Note: the PDK is modified. The flow below ran on IHP SG13G2 with a modified .lib file, in which the cells' delays, pin capacitances and power were randomly rescaled. The results are therefore not those of the original IHP SG13G2. The other PDK files (.lef, .gds, wire RC) are unchanged.

`src/rtl/vga_scan_pkg.sv`:
```
// Shared definitions for the VGA scan tracker: default active-area geometry,
// linear address width and the commit handshake state encoding.
package vga_scan_pkg;

  localparam int H_ACTIVE_DFLT = 640;
  localparam int V_ACTIVE_DFLT = 480;
  localparam int ADDR_W        = 19;

  typedef enum logic [1:0] {
    IDLE    = 2'd0,
    PENDING = 2'd1,
    ACK     = 2'd2,
    DONE    = 2'd3
  } commit_state_e;

endpackage

```
`src/rtl/vga_commit_fsm.sv`:
```
// Commit handshake FSM and shadow state register. A request is held in
// PENDING until vertical blank; at most one capture happens per blank
// interval (done_this_blank), so the renderer never sees a mid-frame change.
//
// Handshake: commit_req is a level request that must stay high, with
// state_word stable, until commit_ack has been seen; commit_ack pulses for
// one cycle the cycle after the capture edge. Dropping the request before
// capture abandons it without touching shadow_state. After the ack the FSM
// waits in DONE until the request is released.
module vga_commit_fsm
  import vga_scan_pkg::*;
#(
  parameter int STATE_W = 32
) (
  input  logic               iVGA_CLK,
  input  logic               iRST_n,
  input  logic               vblank,
  input  logic               blank_fall,
  input  logic               commit_req,
  input  logic [STATE_W-1:0] state_word,
  output logic               commit_ack,
  output logic [STATE_W-1:0] shadow_state,
  output commit_state_e      fsm_state
);

  commit_state_e state_q, state_nxt;
  logic          capture;
  logic          done_this_blank;

  // State register
  always_ff @(posedge iVGA_CLK or negedge iRST_n) begin
    if (!iRST_n) state_q <= IDLE;
    else         state_q <= state_nxt;
  end

  // Next-state decode; ack is a Moore output of the ACK state
  always_comb begin
    state_nxt  = state_q;
    capture    = 1'b0;
    commit_ack = 1'b0;
    case (state_q)
      IDLE:    if (commit_req) state_nxt = PENDING;
      PENDING: begin
        if (!commit_req) begin
          state_nxt = IDLE;
        end else if (vblank && !done_this_blank) begin
          state_nxt = ACK;
          capture   = 1'b1;
        end
      end
      ACK: begin
        commit_ack = 1'b1;
        state_nxt  = DONE;
      end
      DONE:    if (!commit_req) state_nxt = IDLE;
      default: state_nxt = IDLE;
    endcase
  end

  // Shadow register and one-commit-per-blank flag
  always_ff @(posedge iVGA_CLK or negedge iRST_n) begin
    if (!iRST_n) begin
      shadow_state    <= '0;
      done_this_blank <= 1'b0;
    end else if (capture) begin
      shadow_state    <= state_word;
      done_this_blank <= 1'b1;
    end else if (blank_fall) begin
      done_this_blank <= 1'b0;
    end
  end

  assign fsm_state = state_q;

endmodule

```
`src/rtl/vga_scan_tracker.sv`:
```
// Scan-position tracker: registered pixel coordinates, linear address,
// vertical blank, frame start pulse / frame counter, and the frame-synchronous
// game-state commit port. Frame counter and frame start logic are built only
// when SCAN_TRACKER_FRAMECNT_EN is defined; otherwise both read constant 0.
module vga_scan_tracker
  import vga_scan_pkg::*;
#(
  parameter int H_ACTIVE = H_ACTIVE_DFLT,
  parameter int V_ACTIVE = V_ACTIVE_DFLT,
  parameter int STATE_W  = 32
) (
  input  logic               iVGA_CLK,
  input  logic               iRST_n,
  input  logic               iBLANK_n,
  input  logic               iHS,
  input  logic               iVS,
  input  logic               iCommitReq,
  input  logic [STATE_W-1:0] iState,
  output logic [9:0]         oX,
  output logic [8:0]         oY,
  output logic [ADDR_W-1:0]  oADDR,
  output logic               oVBlank,
  output logic               oFrameStart,
  output logic [15:0]        oFrameCount,
  output logic               oCommitAck,
  output logic [STATE_W-1:0] oState,
  output commit_state_e      oCommitState
);

  localparam int                LINE_W   = $clog2(V_ACTIVE + 1);
  localparam logic [9:0]        X_MAX    = 10'(H_ACTIVE - 1);
  localparam logic [8:0]        Y_MAX    = 9'(V_ACTIVE - 1);
  localparam logic [ADDR_W-1:0] ADDR_MAX = ADDR_W'(H_ACTIVE * V_ACTIVE - 1);
  localparam logic [LINE_W-1:0] L_END    = LINE_W'(V_ACTIVE);

  logic              blank_d;
  logic              vblank_q;
  logic              frame_rst;
  logic              eol;
  logic              blank_fall;
  logic [LINE_W-1:0] line_cnt;
  logic [LINE_W-1:0] line_nxt;

  assign frame_rst = ~iVS & ~iHS;
  assign eol       = blank_d & ~iBLANK_n;
  assign line_nxt  = line_cnt + LINE_W'(1);

  // Pixel / line counters; frame reset overrides counting
  always_ff @(posedge iVGA_CLK or negedge iRST_n) begin
    if (!iRST_n) begin
      blank_d  <= 1'b0;
      oX       <= '0;
      oY       <= '0;
      oADDR    <= '0;
      line_cnt <= '0;
    end else begin
      blank_d <= iBLANK_n;
      if (frame_rst) begin
        oX       <= '0;
        oY       <= '0;
        oADDR    <= '0;
        line_cnt <= '0;
      end else if (iBLANK_n) begin
        if (oX != X_MAX)       oX    <= oX + 10'd1;
        if (oADDR != ADDR_MAX) oADDR <= oADDR + ADDR_W'(1);
      end else if (eol) begin
        oX <= '0;
        if (line_cnt != L_END) begin
          line_cnt <= line_nxt;
          oY       <= (line_nxt == L_END) ? Y_MAX : 9'(line_nxt);
        end
      end
    end
  end

  // Blank flag: set once all active lines are done, cleared by the next visible pixel
  always_ff @(posedge iVGA_CLK or negedge iRST_n) begin
    if (!iRST_n)                vblank_q <= 1'b1;
    else if (iBLANK_n)          vblank_q <= 1'b0;
    else if (line_cnt == L_END) vblank_q <= 1'b1;
  end

  // The first visible pixel of a frame already reads oVBlank=0; during reset
  // the flag shows its reset value whatever the blank input does.
  assign oVBlank    = vblank_q & ~(iBLANK_n & iRST_n);
  assign blank_fall = vblank_q & iBLANK_n;

`ifdef SCAN_TRACKER_FRAMECNT_EN
  logic vs_d;

  // Falling-edge detect of iVS and frames-since-reset counter
  always_ff @(posedge iVGA_CLK or negedge iRST_n) begin
    if (!iRST_n) begin
      vs_d        <= 1'b1;
      oFrameStart <= 1'b0;
      oFrameCount <= '0;
    end else begin
      vs_d        <= iVS;
      oFrameStart <= vs_d & ~iVS;
      if (oFrameStart) oFrameCount <= oFrameCount + 16'd1;
    end
  end
`else
  assign oFrameStart = 1'b0;
  assign oFrameCount = '0;
`endif

  vga_commit_fsm #(
    .STATE_W (STATE_W)
  ) u_commit (
    .iVGA_CLK     (iVGA_CLK),
    .iRST_n       (iRST_n),
    .vblank       (oVBlank),
    .blank_fall   (blank_fall),
    .commit_req   (iCommitReq),
    .state_word   (iState),
    .commit_ack   (oCommitAck),
    .shadow_state (oState),
    .fsm_state    (oCommitState)
  );

endmodule

```
`config.mk`:
```
export PLATFORM = ihp-sg13g2
export DESIGN_NAME = vga_scan_tracker
export DESIGN_NICKNAME = d
export VERILOG_FILES = /design/src/rtl/vga_scan_pkg.sv /design/src/rtl/vga_commit_fsm.sv /design/src/rtl/vga_scan_tracker.sv
export SDC_FILE = /design/constraint.sdc
export NUM_CORES = 1
export LEC_CHECK = 0
export BUFFER_PORTS_ARGS = -buffer_cell sg13g2_buf_2
export CORE_AREA = 30 30 145 148
export CTS_BUF_LIST = sg13g2_buf_16
export DETAILED_ROUTE_END_ITERATION = 8
export DIE_AREA = 0 0 175 178
export LIB_FILES = /design/modified/sg13g2_stdcell_typ_1p20V_25C.lib
export PLACE_DENSITY = 0.82
export SLEW_MARGIN = 10
export SYNTH_ARGS = -nofsm -noshare
export SYNTH_HDL_FRONTEND = slang
export SYNTH_SLANG_ARGS = --single-unit
export TNS_END_PERCENT = 30
```
`constraint.sdc`:
```
create_clock -name iVGA_CLK -period 2.6 [get_ports iVGA_CLK]
set_input_delay 0.52 -clock iVGA_CLK [delete_from_list [all_inputs] [get_ports iVGA_CLK]]
set_output_delay 0.52 -clock iVGA_CLK [all_outputs]
set_load 0.02 [all_outputs]
```
`ihp-sg13g2_excerpts/config.mk`:
```
# From ihp-sg13g2/config.mk (excerpt)
# A value set with ?= is a default, which the design's own settings replace.
export DONT_USE_CELLS += \
sg13g2_lgcp_1 \
sg13g2_sighold \
sg13g2_slgcp_1 \
sg13g2_dfrbp_2
export CORE_MARGIN ?= 17.5
export PLACE_DENSITY ?= 0.65
export MIN_ROUTING_LAYER    ?= Metal2
export MAX_ROUTING_LAYER    ?= Metal5
```
`ihp-sg13g2_excerpts/tech.lef`:
```
# From ihp-sg13g2/lef/sg13g2_tech.lef (excerpt)
LAYER Metal2
  TYPE ROUTING ;
  DIRECTION VERTICAL ;
  PITCH 0.48 ;
  WIDTH 0.20 ;
END Metal2
LAYER Metal3
  TYPE ROUTING ;
  DIRECTION HORIZONTAL ;
  PITCH 0.42 ;
  WIDTH 0.20 ;
END Metal3
LAYER Metal4
  TYPE ROUTING ;
  DIRECTION VERTICAL ;
  PITCH 0.48 ;
  WIDTH 0.20 ;
END Metal4
LAYER Metal5
  TYPE ROUTING ;
  DIRECTION HORIZONTAL ;
  PITCH 0.42 ;
  WIDTH 0.20 ;
END Metal5
# From ihp-sg13g2/lef/sg13g2_stdcell.lef (excerpt)
SITE CoreSite
  CLASS CORE ;
  SIZE 0.48 BY 3.78 ;
END CoreSite
```
`ihp-sg13g2_excerpts/setRC.tcl`:
```
# From ihp-sg13g2/setRC.tcl (excerpt)
# kohm/um and pF/um, for estimates until the routed wires are extracted.
set_layer_rc -layer Metal2 -resistance 2.53519E-03 -capacitance 1.69121E-04
set_layer_rc -layer Metal3 -resistance 1.54329E-03 -capacitance 1.82832E-04
set_layer_rc -layer Metal4 -resistance 6.31424E-04 -capacitance 1.66454E-04
set_layer_rc -layer Metal5 -resistance 6.84051E-04 -capacitance 8.57431E-05
set_wire_rc -signal -resistance 2.07259E-03 -capacitance 1.73072E-04
set_wire_rc -clock -resistance 2.48603E-03 -capacitance 1.44812E-04
```
`ihp-sg13g2_excerpts/modified/cells.lib`:
```
/* modified .lib (not the original values) */
/* An excerpt, not the whole library; the values are the modified ones that the flow read. Cells:
   for some kinds of gate, the type with the most instances after synthesis. Some cells of the worst
   setup path after layout are included. Delay tables are given for some arcs of that path, cut to
   the rows and columns near its slews and loads. Where several tables fit an arc's edges, the
   slowest sets its delay; tables that set no delay on this path are left out. The other tables are
   samples, cut to their first index points. Everything else is left out. */
/* /design/modified/sg13g2_stdcell_typ_1p20V_25C.lib (modified) */
library (sg13g2_stdcell_typ_1p20V_25C) {
  delay_model : table_lookup;
  capacitive_load_unit (1,pf);
  leakage_power_unit : "1pW";
  time_unit : "1ns";
  voltage_unit : "1V";
  nom_voltage : 1.2;
  power_lut_template (POWER_7x7ds1) {
    variable_1 : input_transition_time;
    variable_2 : total_output_net_capacitance;
  }
  lu_table_template (TIMING_DELAY_7x7ds1) {
    variable_1 : input_net_transition;
    variable_2 : total_output_net_capacitance;
  }
  power_lut_template (passive_POWER_7x1ds1) {
    variable_1 : input_transition_time;
  }
  cell (sg13g2_a21oi_1) {
    area : 9.072;
    cell_leakage_power : 91.5816;
    pin (Y) {
      direction : "output";
      function : "!((A1*A2)+B1)";
      timing () {
        related_pin : "A2";
        timing_sense : negative_unate;
        timing_type : combinational;
        cell_rise (TIMING_DELAY_7x7ds1) {
          index_1 ("0.0186, 0.0966");
          index_2 ("0.001, 0.0234");
          values ( \
            "0.0774732, 0.262896", \
            "0.117206, 0.309688" \
          );
        }
      }
      internal_power () {
        related_pin : "B1";
        rise_power (POWER_7x7ds1) {
          index_1 ("0.0186, 0.0966");
          index_2 ("0.001, 0.0234");
          values ( \
            "0.00264574, 0.00317362", \
            "0.00257561, 0.00288001" \
          );
        }
      }
    }
    pin (A1) {
      direction : "input";
      capacitance : 0.00304406;
      rise_capacitance : 0.00301578;
      fall_capacitance : 0.00307234;
    }
    pin (A2) {
      direction : "input";
      capacitance : 0.00307998;
      rise_capacitance : 0.00312678;
      fall_capacitance : 0.00303319;
    }
    pin (B1) {
      direction : "input";
      capacitance : 0.00290707;
      rise_capacitance : 0.00297829;
      fall_capacitance : 0.00283587;
    }
  }
  cell (sg13g2_and2_1) {
    area : 9.072;
    cell_leakage_power : 161.004;
    pin (X) {
      direction : "output";
      function : "(A*B)";
    }
    pin (A) {
      direction : "input";
      capacitance : 0.00259341;
      rise_capacitance : 0.00259526;
      fall_capacitance : 0.00259155;
    }
    pin (B) {
      direction : "input";
      capacitance : 0.00258684;
      rise_capacitance : 0.00264129;
      fall_capacitance : 0.00253239;
    }
  }
  cell (sg13g2_and3_1) {
    area : 12.7008;
    pin (X) {
      direction : "output";
      function : "(A*B*C)";
      timing () {
        related_pin : "B";
        timing_sense : positive_unate;
        timing_type : combinational;
        cell_rise (TIMING_DELAY_7x7ds1) {
          index_1 ("0.174, 0.3294");
          index_2 ("0.001, 0.0234");
          values ( \
            "0.183067, 0.276491", \
            "0.223832, 0.32099" \
          );
        }
      }
    }
    pin (A) {
      direction : "input";
      capacitance : 0.00258643;
      rise_capacitance : 0.00257917;
      fall_capacitance : 0.00259369;
    }
    pin (B) {
      direction : "input";
      capacitance : 0.0025647;
      rise_capacitance : 0.00260766;
      fall_capacitance : 0.00252174;
    }
    pin (C) {
      direction : "input";
      capacitance : 0.00257293;
      rise_capacitance : 0.00262814;
      fall_capacitance : 0.00251772;
    }
  }
  cell (sg13g2_buf_1) {
    area : 7.2576;
    cell_leakage_power : 153.341;
    pin (X) {
      direction : "output";
      function : "A";
      timing () {
        related_pin : "A";
        timing_sense : positive_unate;
        timing_type : combinational;
        cell_fall (TIMING_DELAY_7x7ds1) {
          index_1 ("0.0966, 0.174");
          index_2 ("0.0234, 0.039");
          values ( \
            "0.190462, 0.237294", \
            "0.219042, 0.266019" \
          );
        }
      }
    }
    pin (A) {
      direction : "input";
      capacitance : 0.00194652;
      rise_capacitance : 0.00197175;
      fall_capacitance : 0.00192128;
    }
  }
  cell (sg13g2_buf_2) {
    area : 9.072;
    pin (X) {
      direction : "output";
      function : "A";
      timing () {
        related_pin : "A";
        timing_sense : positive_unate;
        timing_type : combinational;
        cell_fall (TIMING_DELAY_7x7ds1) {
          index_1 ("0.0186, 0.0966, 0.174");
          index_2 ("0.001, 0.0468, 0.078");
          values ( \
            "0.0818039, 0.164241, 0.211326", \
            "0.13042, 0.2146, 0.261798", \
            "0.162384, 0.249115, 0.296519" \
          );
        }
      }
    }
    pin (A) {
      direction : "input";
      capacitance : 0.00225256;
      rise_capacitance : 0.00229018;
      fall_capacitance : 0.00221495;
    }
  }
  cell (sg13g2_dfrbpq_1) {
    area : 48.9888;
    cell_leakage_power : 474.78;
    pin (Q) {
      direction : "output";
      function : "IQ";
      timing () {
        related_pin : "CLK";
        timing_sense : non_unate;
        timing_type : rising_edge;
        cell_rise (TIMING_DELAY_7x7ds1) {
          index_1 ("0.0186, 0.0966");
          index_2 ("0.001, 0.0234, 0.039");
          values ( \
            "0.217274, 0.307963, 0.368172", \
            "0.269497, 0.360986, 0.421356" \
          );
        }
      }
    }
    pin (CLK) {
      direction : "input";
      capacitance : 0.00221574;
      rise_capacitance : 0.00237548;
      fall_capacitance : 0.00202938;
      internal_power () {
        rise_power (passive_POWER_7x1ds1) {
          index_1 ("0.0186, 0.0966");
          values ( \
            "0.00972118, 0.00938124" \
          );
        }
      }
    }
    pin (D) {
      direction : "input";
      capacitance : 0.0011357;
      rise_capacitance : 0.00112762;
      fall_capacitance : 0.00114378;
    }
    pin (RESET_B) {
      direction : "input";
      capacitance : 0.00406933;
      rise_capacitance : 0.00407727;
      fall_capacitance : 0.0040627;
    }
    ff (IQ,IQN) {
      clear : "RESET_B'";
      clocked_on : "CLK";
      next_state : "D";
    }
  }
  cell (sg13g2_inv_1) {
    area : 5.4432;
    cell_leakage_power : 73.0837;
    pin (Y) {
      direction : "output";
      function : "!(A)";
      timing () {
        related_pin : "A";
        timing_sense : negative_unate;
        timing_type : combinational;
        cell_rise (TIMING_DELAY_7x7ds1) {
          index_1 ("0.0186, 0.0966, 0.174");
          index_2 ("0.001, 0.0234, 0.039");
          values ( \
            "0.0226212, 0.0933866, 0.140951", \
            "0.0438167, 0.140117, 0.189576", \
            "0.0544052, 0.177133, 0.232361" \
          );
        }
      }
    }
    pin (A) {
      direction : "input";
      capacitance : 0.00226529;
      rise_capacitance : 0.00230617;
      fall_capacitance : 0.00222441;
    }
  }
  cell (sg13g2_mux2_1) {
    area : 18.144;
    cell_leakage_power : 280.826;
    pin (X) {
      direction : "output";
      function : "(!S*A0)+(S*A1)";
      timing () {
        related_pin : "S";
        timing_sense : negative_unate;
        timing_type : combinational;
        when : "(A0 * !A1)";
        cell_rise (TIMING_DELAY_7x7ds1) {
          index_1 ("0.0186, 0.0966, 0.174, 0.3294");
          index_2 ("0.001, 0.0234");
          values ( \
            "0.151386, 0.242093", \
            "0.195011, 0.285854", \
            "0.222141, 0.31295", \
            "0.260648, 0.351541" \
          );
        }
      }
      internal_power () {
        related_pin : "S";
        rise_power (POWER_7x7ds1) {
          index_1 ("0.0186, 0.0966, 0.174");
          index_2 ("0.001, 0.0234");
          values ( \
            "0.00816909, 0.00851163", \
            "0.00808689, 0.00841206", \
            "0.00805881, 0.00832026" \
          );
        }
      }
    }
    pin (A0) {
      direction : "input";
      capacitance : 0.00261372;
      rise_capacitance : 0.00265363;
      fall_capacitance : 0.0025738;
    }
    pin (A1) {
      direction : "input";
      capacitance : 0.00271153;
      rise_capacitance : 0.00275129;
      fall_capacitance : 0.00267178;
    }
    pin (S) {
      direction : "input";
      capacitance : 0.00474729;
      rise_capacitance : 0.00479079;
      fall_capacitance : 0.00470379;
    }
  }
  cell (sg13g2_nand2_1) {
    area : 7.2576;
    cell_leakage_power : 64.9965;
    pin (Y) {
      direction : "output";
      function : "!(A*B)";
    }
    pin (A) {
      direction : "input";
      capacitance : 0.00271277;
      rise_capacitance : 0.00275198;
      fall_capacitance : 0.00267357;
    }
    pin (B) {
      direction : "input";
      capacitance : 0.00279943;
      rise_capacitance : 0.00291027;
      fall_capacitance : 0.00268859;
    }
  }
  cell (sg13g2_nand2_2) {
    area : 10.8864;
    pin (Y) {
      direction : "output";
      function : "!(A*B)";
      timing () {
        related_pin : "B";
        timing_sense : negative_unate;
        timing_type : combinational;
        cell_fall (TIMING_DELAY_7x7ds1) {
          index_1 ("0.0186, 0.0966, 0.174");
          index_2 ("0.001, 0.0468");
          values ( \
            "0.0338752, 0.134517", \
            "0.0579291, 0.171855", \
            "0.0714336, 0.20372" \
          );
        }
      }
    }
    pin (A) {
      direction : "input";
      capacitance : 0.00525612;
      rise_capacitance : 0.00534317;
      fall_capacitance : 0.00516909;
    }
    pin (B) {
      direction : "input";
      capacitance : 0.00537034;
      rise_capacitance : 0.00559517;
      fall_capacitance : 0.00514551;
    }
  }
  cell (sg13g2_nor2_1) {
    area : 7.2576;
    cell_leakage_power : 82.0943;
    pin (Y) {
      direction : "output";
      function : "!(A+B)";
      timing () {
        related_pin : "A";
        timing_sense : negative_unate;
        timing_type : combinational;
        cell_rise (TIMING_DELAY_7x7ds1) {
          index_1 ("0.0186, 0.0966");
          index_2 ("0.001, 0.0234, 0.039");
          values ( \
            "0.050757, 0.20923, 0.317862", \
            "0.0793888, 0.246888, 0.355886" \
          );
        }
      }
    }
    pin (A) {
      direction : "input";
      capacitance : 0.00246295;
      rise_capacitance : 0.00243987;
      fall_capacitance : 0.00248604;
    }
    pin (B) {
      direction : "input";
      capacitance : 0.00236444;
      rise_capacitance : 0.00242414;
      fall_capacitance : 0.00230473;
    }
  }
  cell (sg13g2_o21ai_1) {
    area : 9.072;
    cell_leakage_power : 157.034;
    pin (Y) {
      direction : "output";
      function : "!((A1+A2)*B1)";
      timing () {
        related_pin : "A1";
        timing_sense : negative_unate;
        timing_type : combinational;
        cell_rise (TIMING_DELAY_7x7ds1) {
          index_1 ("0.0186, 0.0966");
          index_2 ("0.001, 0.0234");
          values ( \
            "0.0888992, 0.297424", \
            "0.126813, 0.340523" \
          );
        }
      }
    }
    pin (A1) {
      direction : "input";
      capacitance : 0.00252866;
      rise_capacitance : 0.00259813;
      fall_capacitance : 0.00245919;
    }
    pin (A2) {
      direction : "input";
      capacitance : 0.00250545;
      rise_capacitance : 0.00264566;
      fall_capacitance : 0.00236525;
    }
    pin (B1) {
      direction : "input";
      capacitance : 0.00240722;
      rise_capacitance : 0.00247472;
      fall_capacitance : 0.00233973;
    }
  }
  cell (sg13g2_or3_1) {
    area : 12.7008;
    cell_leakage_power : 99.9769;
    pin (X) {
      direction : "output";
      function : "(A+B+C)";
      timing () {
        related_pin : "A";
        timing_sense : positive_unate;
        timing_type : combinational;
        cell_rise (TIMING_DELAY_7x7ds1) {
          index_1 ("0.0186, 0.0966");
          index_2 ("0.001, 0.0234, 0.039");
          values ( \
            "0.0910245, 0.186398, 0.248029", \
            "0.148673, 0.244603, 0.306177" \
          );
        }
      }
    }
    pin (A) {
      direction : "input";
      capacitance : 0.00254235;
      rise_capacitance : 0.00255271;
      fall_capacitance : 0.00253199;
    }
    pin (B) {
      direction : "input";
      capacitance : 0.00247708;
      rise_capacitance : 0.00251309;
      fall_capacitance : 0.00244106;
    }
    pin (C) {
      direction : "input";
      capacitance : 0.00235502;
      rise_capacitance : 0.0024494;
      fall_capacitance : 0.00226064;
    }
  }
  cell (sg13g2_tielo) {
    area : 7.2576;
    cell_leakage_power : 83.3011;
    pin (L_LO) {
      direction : "output";
      function : "0";
    }
  }
  cell (sg13g2_xnor2_1) {
    area : 14.5152;
    cell_leakage_power : 188.924;
    pin (Y) {
      direction : "output";
      function : "!(A^B)";
      timing () {
        related_pin : "A";
        timing_sense : non_unate;
        timing_type : combinational;
        cell_rise (TIMING_DELAY_7x7ds1) {
          index_1 ("0.0186, 0.0966");
          index_2 ("0.001, 0.0234");
          values ( \
            "0.0446048, 0.15286", \
            "0.067189, 0.179238" \
          );
        }
      }
    }
    pin (A) {
      direction : "input";
      capacitance : 0.00612775;
      rise_capacitance : 0.00616393;
      fall_capacitance : 0.00609157;
    }
    pin (B) {
      direction : "input";
      capacitance : 0.00554626;
      rise_capacitance : 0.00556947;
      fall_capacitance : 0.00552304;
    }
  }
}
```
(results with the modified .lib)
* After elaboration in Yosys (flattened, before gate mapping)
Index checks and enable logic that the tools add are counted.
Word-level totals: logic and storage cells 77, input port bits 38, output and inout port bits 91, register bits 84
Cells by class: muxes and demuxes 29, bitwise operators 9, add/subtract/negate cells 3, eq/ne operators 13, reduce and logical (&&, ||, !) cells 14
Operator list (number):
- two-way mux 9 bit | 9
- two-way mux 19 bit | 3
- two-way mux 10 bit | 4
- adder 19 x 1 -> 19 bit, second input constant | 1
- inequality test 19 bit, second input constant | 1
- == test 9 bit, second input constant | 2
- nonzero test 2 bit | 6
- adder 10 x 1 -> 10 bit, second input constant | 1
- inequality test 10 bit, second input constant | 1
- adder 9 x 1 -> 9 bit, second input constant | 1
- inequality test 9 bit, second input constant | 1
- two-way mux 1 bit | 8
- two-way mux 2 bit | 4
- case mux 2 bit (4 select lines) | 1
- AND reduction 3 bit | 2
- AND 1 bit | 5
- == test 2 bit, second input constant | 2
- inequality test 2 bit, second input constant | 2
- NOT 1 bit | 4
- AND reduction 2 bit | 2
- inequality test 3 x 1 -> 1 bit, second input constant | 1
- inequality test 3 x 2 -> 1 bit, second input constant | 1
- nonzero test 3 bit | 1
- == test 2 x 1 -> 1 bit, second input constant | 1
- 4 further kinds | 4

* Longest topological paths before layout
depth after elaboration 8, depth in mapped cells 6, depth with buffers taken out 4

* Cells and area by module
From an unflattened synthesis, not the netlist that was laid out.
Second synthesis, totals: cell total of the unflattened synthesis 383, area total of the unflattened synthesis 7248.5 um^2
Modules (own cells, without submodules):
- vga_scan_tracker | cells each 301, seq. area each 2253.5 um^2, area each 4677.4 um^2, instances 1
- vga_commit_fsm | cells each 82, seq. area each 1714.6 um^2, area each 2571.0 um^2, instances 1

* Worst setup path before layout
OpenSTA, ideal clock, no wires.
path type input-to-reg, start input port iRST_n, end register u_commit.shadow_state[12], cell stages on the path 5, arrival 1.496 ns, path slack 0.934 ns, library setup time 0.170 ns, buffers on the path 1, required time 2.430 ns, cell sequence a21oi_1 -> and3_1 -> nand2_2 -> buf_4 -> mux2_1
Between the ends: word-level cells in the longest chain between the ends 7
Ends and longest elaborated chain:
- start, declared | RTL line vga_scan_tracker.sv:13 | input logic iRST_n,
- AND 1 bit | RTL line vga_scan_tracker.sv:85 | assign oVBlank = vblank_q & ~(iBLANK_n & iRST_n);
- NOT 1 bit | RTL line vga_scan_tracker.sv:85
- AND 1 bit | RTL line vga_scan_tracker.sv:85
- logical AND 1 bit | RTL line vga_commit_fsm.sv:46 | end else if (vblank && !done_this_blank) begin
- two-way mux 1 bit | RTL line vga_commit_fsm.sv:46
- two-way mux 1 bit | RTL line vga_commit_fsm.sv:44 | if (!commit_req) begin
- two-way mux 1 bit | RTL line vga_commit_fsm.sv:41 | case (state_q)
- end signal, assigned | RTL line vga_commit_fsm.sv:66 | shadow_state <= state_word;
- end, declared | RTL line vga_commit_fsm.sv:22 | output logic [STATE_W-1:0] shadow_state,
Every way passes these cells. A chain may end at the register's enable or synchronous reset.

* Final worst setup path
start input port iRST_n, end register u_commit.shadow_state[6]
Same word-level chain as after synthesis.

* The excerpt's cells in the synthesized netlist
Cells by type:
- dfrbpq_1 | number 81, total area 3968.1 um^2
- mux2_1 | number 40, total area 725.8 um^2
- nor2_1 | number 33, total area 239.5 um^2
- a21oi_1 | number 28, total area 254.0 um^2
- buf_1 | number 27, total area 196.0 um^2
- o21ai_1 | number 18, total area 163.3 um^2
- nand2_1 | number 17, total area 123.4 um^2
- and2_1 | number 16, total area 145.2 um^2
- inv_1 | number 14, total area 76.2 um^2
- xnor2_1 | number 7, total area 101.6 um^2
- or3_1 | number 4, total area 50.8 um^2
- and3_1 | number 3, total area 38.1 um^2
- buf_2 | number 3, total area 27.2 um^2
- nand2_2 | number 1, total area 10.9 um^2
- tielo | number 1, total area 7.3 um^2
- other types (19) | number 80, total area 934.4 um^2
- total | number 373, total area 7061.6 um^2

* Worst setup path after layout, arc by arc
With extracted wires. A load is pins plus wire; the timer also models wire resistance, so a delay can differ from the table's value at that load.
Launch: path type input-to-reg, arrival at the input port 0.5200 ns
Arcs:
- buf_2 | timing arc A -> X, transitions fall -> fall, wire delay to the input 0.0001 ns, input slew 0.0002 ns, load 0.0101 pF, cell delay 0.0865 ns
- a21oi_1 | timing arc A2 -> Y, transitions fall -> rise, wire delay to the input 0.0002 ns, input slew 0.0366 ns, load 0.0147 pF, cell delay 0.2011 ns
- and3_1 | timing arc B -> X, transitions rise -> rise, wire delay to the input 0.0004 ns, input slew 0.2087 ns, load 0.0090 pF, cell delay 0.2259 ns
- nand2_2 | timing arc B -> Y, transitions rise -> fall, wire delay to the input 0.0001 ns, input slew 0.0677 ns, load 0.0441 pF, cell delay 0.1512 ns
- buf_2 | timing arc A -> X, transitions fall -> fall, wire delay to the input 0.0005 ns, input slew 0.1437 ns, load 0.0472 pF, cell delay 0.2357 ns
- buf_1 | timing arc A -> X, transitions fall -> fall, wire delay to the input 0.0008 ns, input slew 0.1107 ns, load 0.0370 pF, cell delay 0.2364 ns
- mux2_1 | timing arc S -> X, transitions fall -> rise, wire delay to the input 0.0002 ns, input slew 0.1610 ns, load 0.0027 pF, cell delay 0.2246 ns
At the end point: arrival 1.8838 ns, required time 2.7142 ns, path slack 0.8304 ns

(results with the modified .lib)
==> metrics.md <==
| Metric | Value |
|---|---|
| Status | finished, violations left |
| Failing checks | fanout limit |
| Final period util | 68.1% |
| Type of the most critical hold path | reg2reg |
| Synthesized area per cell | 18.9 sq um |
| Clk pin slew, worst setup/hold paths | 0.03 ns |
| DRT Metal2 WL | 8170 um |
| Hold WS | 0.396 ns |
| Clock latency on the worst-skew pair | about 0.28 ns |
| WP data required | 2.71 ns |
| Root Buffer | buf_16 |
| Kind of critical path | in2reg |
| Crit path max fanout | 8 |
| Fin nets | ~550 |
| Worst path top cell family by delay | buffers and inverters |
| Starting Density | 52.5% |
| DR iter-0 viols | between 150 and 200 |
| Routed length per placed instance | 30.1 um |
| Antenna violations before repair | 0 |
| Critical Path Start Type | input pin |
| Final instance area | 8950 sq um |
| Layout cell share with drive strength beyond 1 | between 20% and 30% |
| PostCTS Resize Cnt | 0 |
| Via count of the routed design | 3,180 |
| Residual DRC count | 0 |
| CP arrival | 1.88 ns |
| Maximum resistive drop on vdd | 5090 uV |
| Core area | 13,400 sq um |
| Critical path's most frequent cell | buf_2 |
| Max incr delay on CP | 0.24 ns |
| Total power | 3.54 mW |
| Largest net degree at the start of global routing | 17 |
| Max-fanout violation count | 1 |
| Power Dens Cells | roughly 400 nW/um^2 |
| Row count | 31 |
| Die height | 178 um |
| Sequential area share after synthesis | 56.2% |
| Placer Congestion | 0.615 |
| Crit. End Element | register |
| CTS H-tree lvls | 4 |
| Layout Skew | 0.0109 ns |
| Metal4 WL | 251 um |
| Multi-input gate area | ~2700 sq um |
| Final setup vio count | 0 |
| Mapped cell area | 7060 sq um |
| Post-Synthesis Cells | 373 |
| F_max | approximately 570 MHz |
| CTS Hold Bufs | 0 |
| Worst slew pin tran | between 0.4 and 0.5 ns |
| Synthesized flop and latch total | a little over 80 |
| Antenna cells | 0 |
| Die area | 31,200 sq um |
| Post-DRT Antenna Nets | 0 |
| Port Buf Inserts | 111 |
| Post-CTS setup buffer count | 0 |
| Global-route wire length before repair | 23,800 um |
| CTS tree | built |
| Slew Limit Fails | 0 |
| Synth warn | 1 |
| CTS Buf Count | 17 |
| DP Area | 8100 sq um |
| Total negative slack | 0 ns |
| Max-cap viol count | 0 |
| Routed wire length | 15,900 um |
| CTS max path bufs | 2 |
| Leak pwr | 464 nW |
| Crit-path cells | buf_2, a21oi_1, and3_1, nand2_2, buf_2, buf_1, mux2_1 |
| Die Wd | between 150 and 200 um |
| # Taps | 0 |
| Routed wl Metal3 | roughly 7400 um |
| Hold Fails Final Rpt | 0 |
| Crit-path slowest cell | buf_2 |
| Sink Count | 81 |
| Io pins | 129 |
| Area Growth Syn to Fin | 26.8% |
| Overflow after GRT | 0 |
| Fillers | around 640 |
| Min Clock Period, post-route | 1.77 ns |
| Crit path buf inv count | 3 |
| Pre-Repair DR Iteration Count | 4 |
| Worst slew margin | 82.1% |
| Setup ws final | 0.830 ns |
| Sequential Area | 3970 sq um |
| Post-place setup slack | 0.511 ns |
| Synth unique cells | 34 |
| Vias in the first global route | 3,224 |
| All-Layer GR Usage | 6.83% |
| Post-DP HPWL | between 10,000 and 15,000 um |
| DR vias/cell | 6.05 |
| RSZ-0062 raised after global routing | false |
logic make-up (layout without fill, tap and decap cells):
family,after synthesis,after routing,share of synthesized area (%)
AND/OR/NAND/NOR,142,142,19.3
flip-flops,81,81,56.2
AO/OA/AOI/OAI,50,50,6.71
buffers and inverters,48,185,5.19
multiplexers,40,40,10.3
XOR/XNOR,11,11,2.26
other,1,17,0.103
per-layer routing:
layer | track usage [%] | up-vias | share of wire, %
Metal5 | 0 | - | 0
Metal4 | 0.0579 | 0 | 1.6
Metal3 | 11.2 | 61 | 47
Metal2 | 16.7 | 1481 | 52
Metal1 | - | 1638 | -
power by group:
part,switching [mW],total [mW],internal (mW)
clock,0.357,1.77,1.42
sequential,0.0290,1.57,1.54
combinational,0.108,0.201,0.0929
per-stage QoR:
step,utilization [%],cells
after floorplan,-,389
after global placement,60.3,494
after detailed placement,60.3,494
after CTS,66.6,526
after global routing,66.6,526
final,66.6,526
worst min-delay path, delay by kind of cell, from the launching register on:
| family | cells | cell delay, ns |
|---|---|---|
| compound gates | 1 | 0.06 |
| simple gates | 1 | 0.05 |
| flops | 1 | 0.25 |
cells in the final DEF, fill, tap and decap left out, types with 4 or more instances in the layout:
cell | Yosys | layout
buf_16 | 0 | 17
xor2_1 | 4 | 4
nand4_1 | 9 | 9
and2_1 | 16 | 16
nor4_1 | 9 | 9
nor3_1 | 15 | 15
nand2b_1 | 5 | 5
a21oi_1 | 28 | 28
xnor2_1 | 7 | 7
inv_1 | 14 | 29
and4_1 | 9 | 9
dfrbpq_1 | 81 | 81
or3_1 | 4 | 4
buf_1 | 27 | 27
nand3_1 | 7 | 7
nand2_1 | 17 | 17
buf_2 | 3 | 112
o21ai_1 | 18 | 18
tielo | 1 | 17
mux2_1 | 40 | 40
nor2_1 | 33 | 33
state kept, by name, summed over array words and instances, names as in the netlist:
name and cells:
u_commit.shadow_state 32, oX 10, u_commit.fsm_state 2, oADDR 19
blank_d 1, vblank_q 1, oY 7, line_cnt 8
u_commit.done_this_blank 1
synth_stat cells:
cell | count | area [sq um]
dfrbpq_1 | 81 | 3970
nand3b_1 | 3 | 38.1
buf_2 | 3 | 27.2
buf_1 | 27 | 196
nand4_1 | 9 | 98.0
buf_4 | 3 | 43.5
nor4_1 | 9 | 98.0
a21o_1 | 1 | 12.7
nand2b_1 | 5 | 45.4
a21oi_1 | 28 | 254
tielo | 1 | 7.26
and3_1 | 3 | 38.1
nand2_1 | 17 | 123
or2_1 | 3 | 27.2
nand2_2 | 1 | 10.9
nor4_2 | 1 | 21.8
mux2_1 | 40 | 726
buf_8 | 1 | 23.6
and2_1 | 16 | 145
inv_1 | 14 | 76.2
xnor2_1 | 7 | 102
a221oi_1 | 3 | 43.5
or4_1 | 2 | 29.0
or3_1 | 4 | 50.8
nand2b_2 | 1 | 14.5
nand3_1 | 7 | 63.5
xor2_1 | 4 | 58.1
and4_2 | 1 | 16.3
nor2_1 | 33 | 240
o21ai_1 | 18 | 163
or4_2 | 1 | 16.3
and4_1 | 9 | 131
nor2b_1 | 2 | 18.1
nor3_1 | 15 | 136
worst paths after layout:
path                                               start                  endpoint  slack, ns  depth (start not counted)
min in group asynchronous                         iRST_n                  oADDR[2]       0.78                          2
worst max-delay path                              iRST_n  u_commit.shadow_state[6]       0.83                          7
max in group asynchronous                         iRST_n                     oY[4]       0.89                          5
worst min-delay path            u_commit.done_this_blank  u_commit.done_this_blank       0.40                          2
worst min register to register  u_commit.done_this_blank  u_commit.done_this_blank       0.40                          2
worst max register to register                  vblank_q  u_commit.shadow_state[6]       0.88                          6
layout make-up:
cell class              count  area share [%]
multi-input cells         243            30.4
clock inverters            15           0.912
repair buffers            139            13.5
inverters                  14           0.851
clock buffers              17            8.61
tie cells                  17            1.38
flip-flops and latches     81            44.3
(Power assumes the default switching activity.)
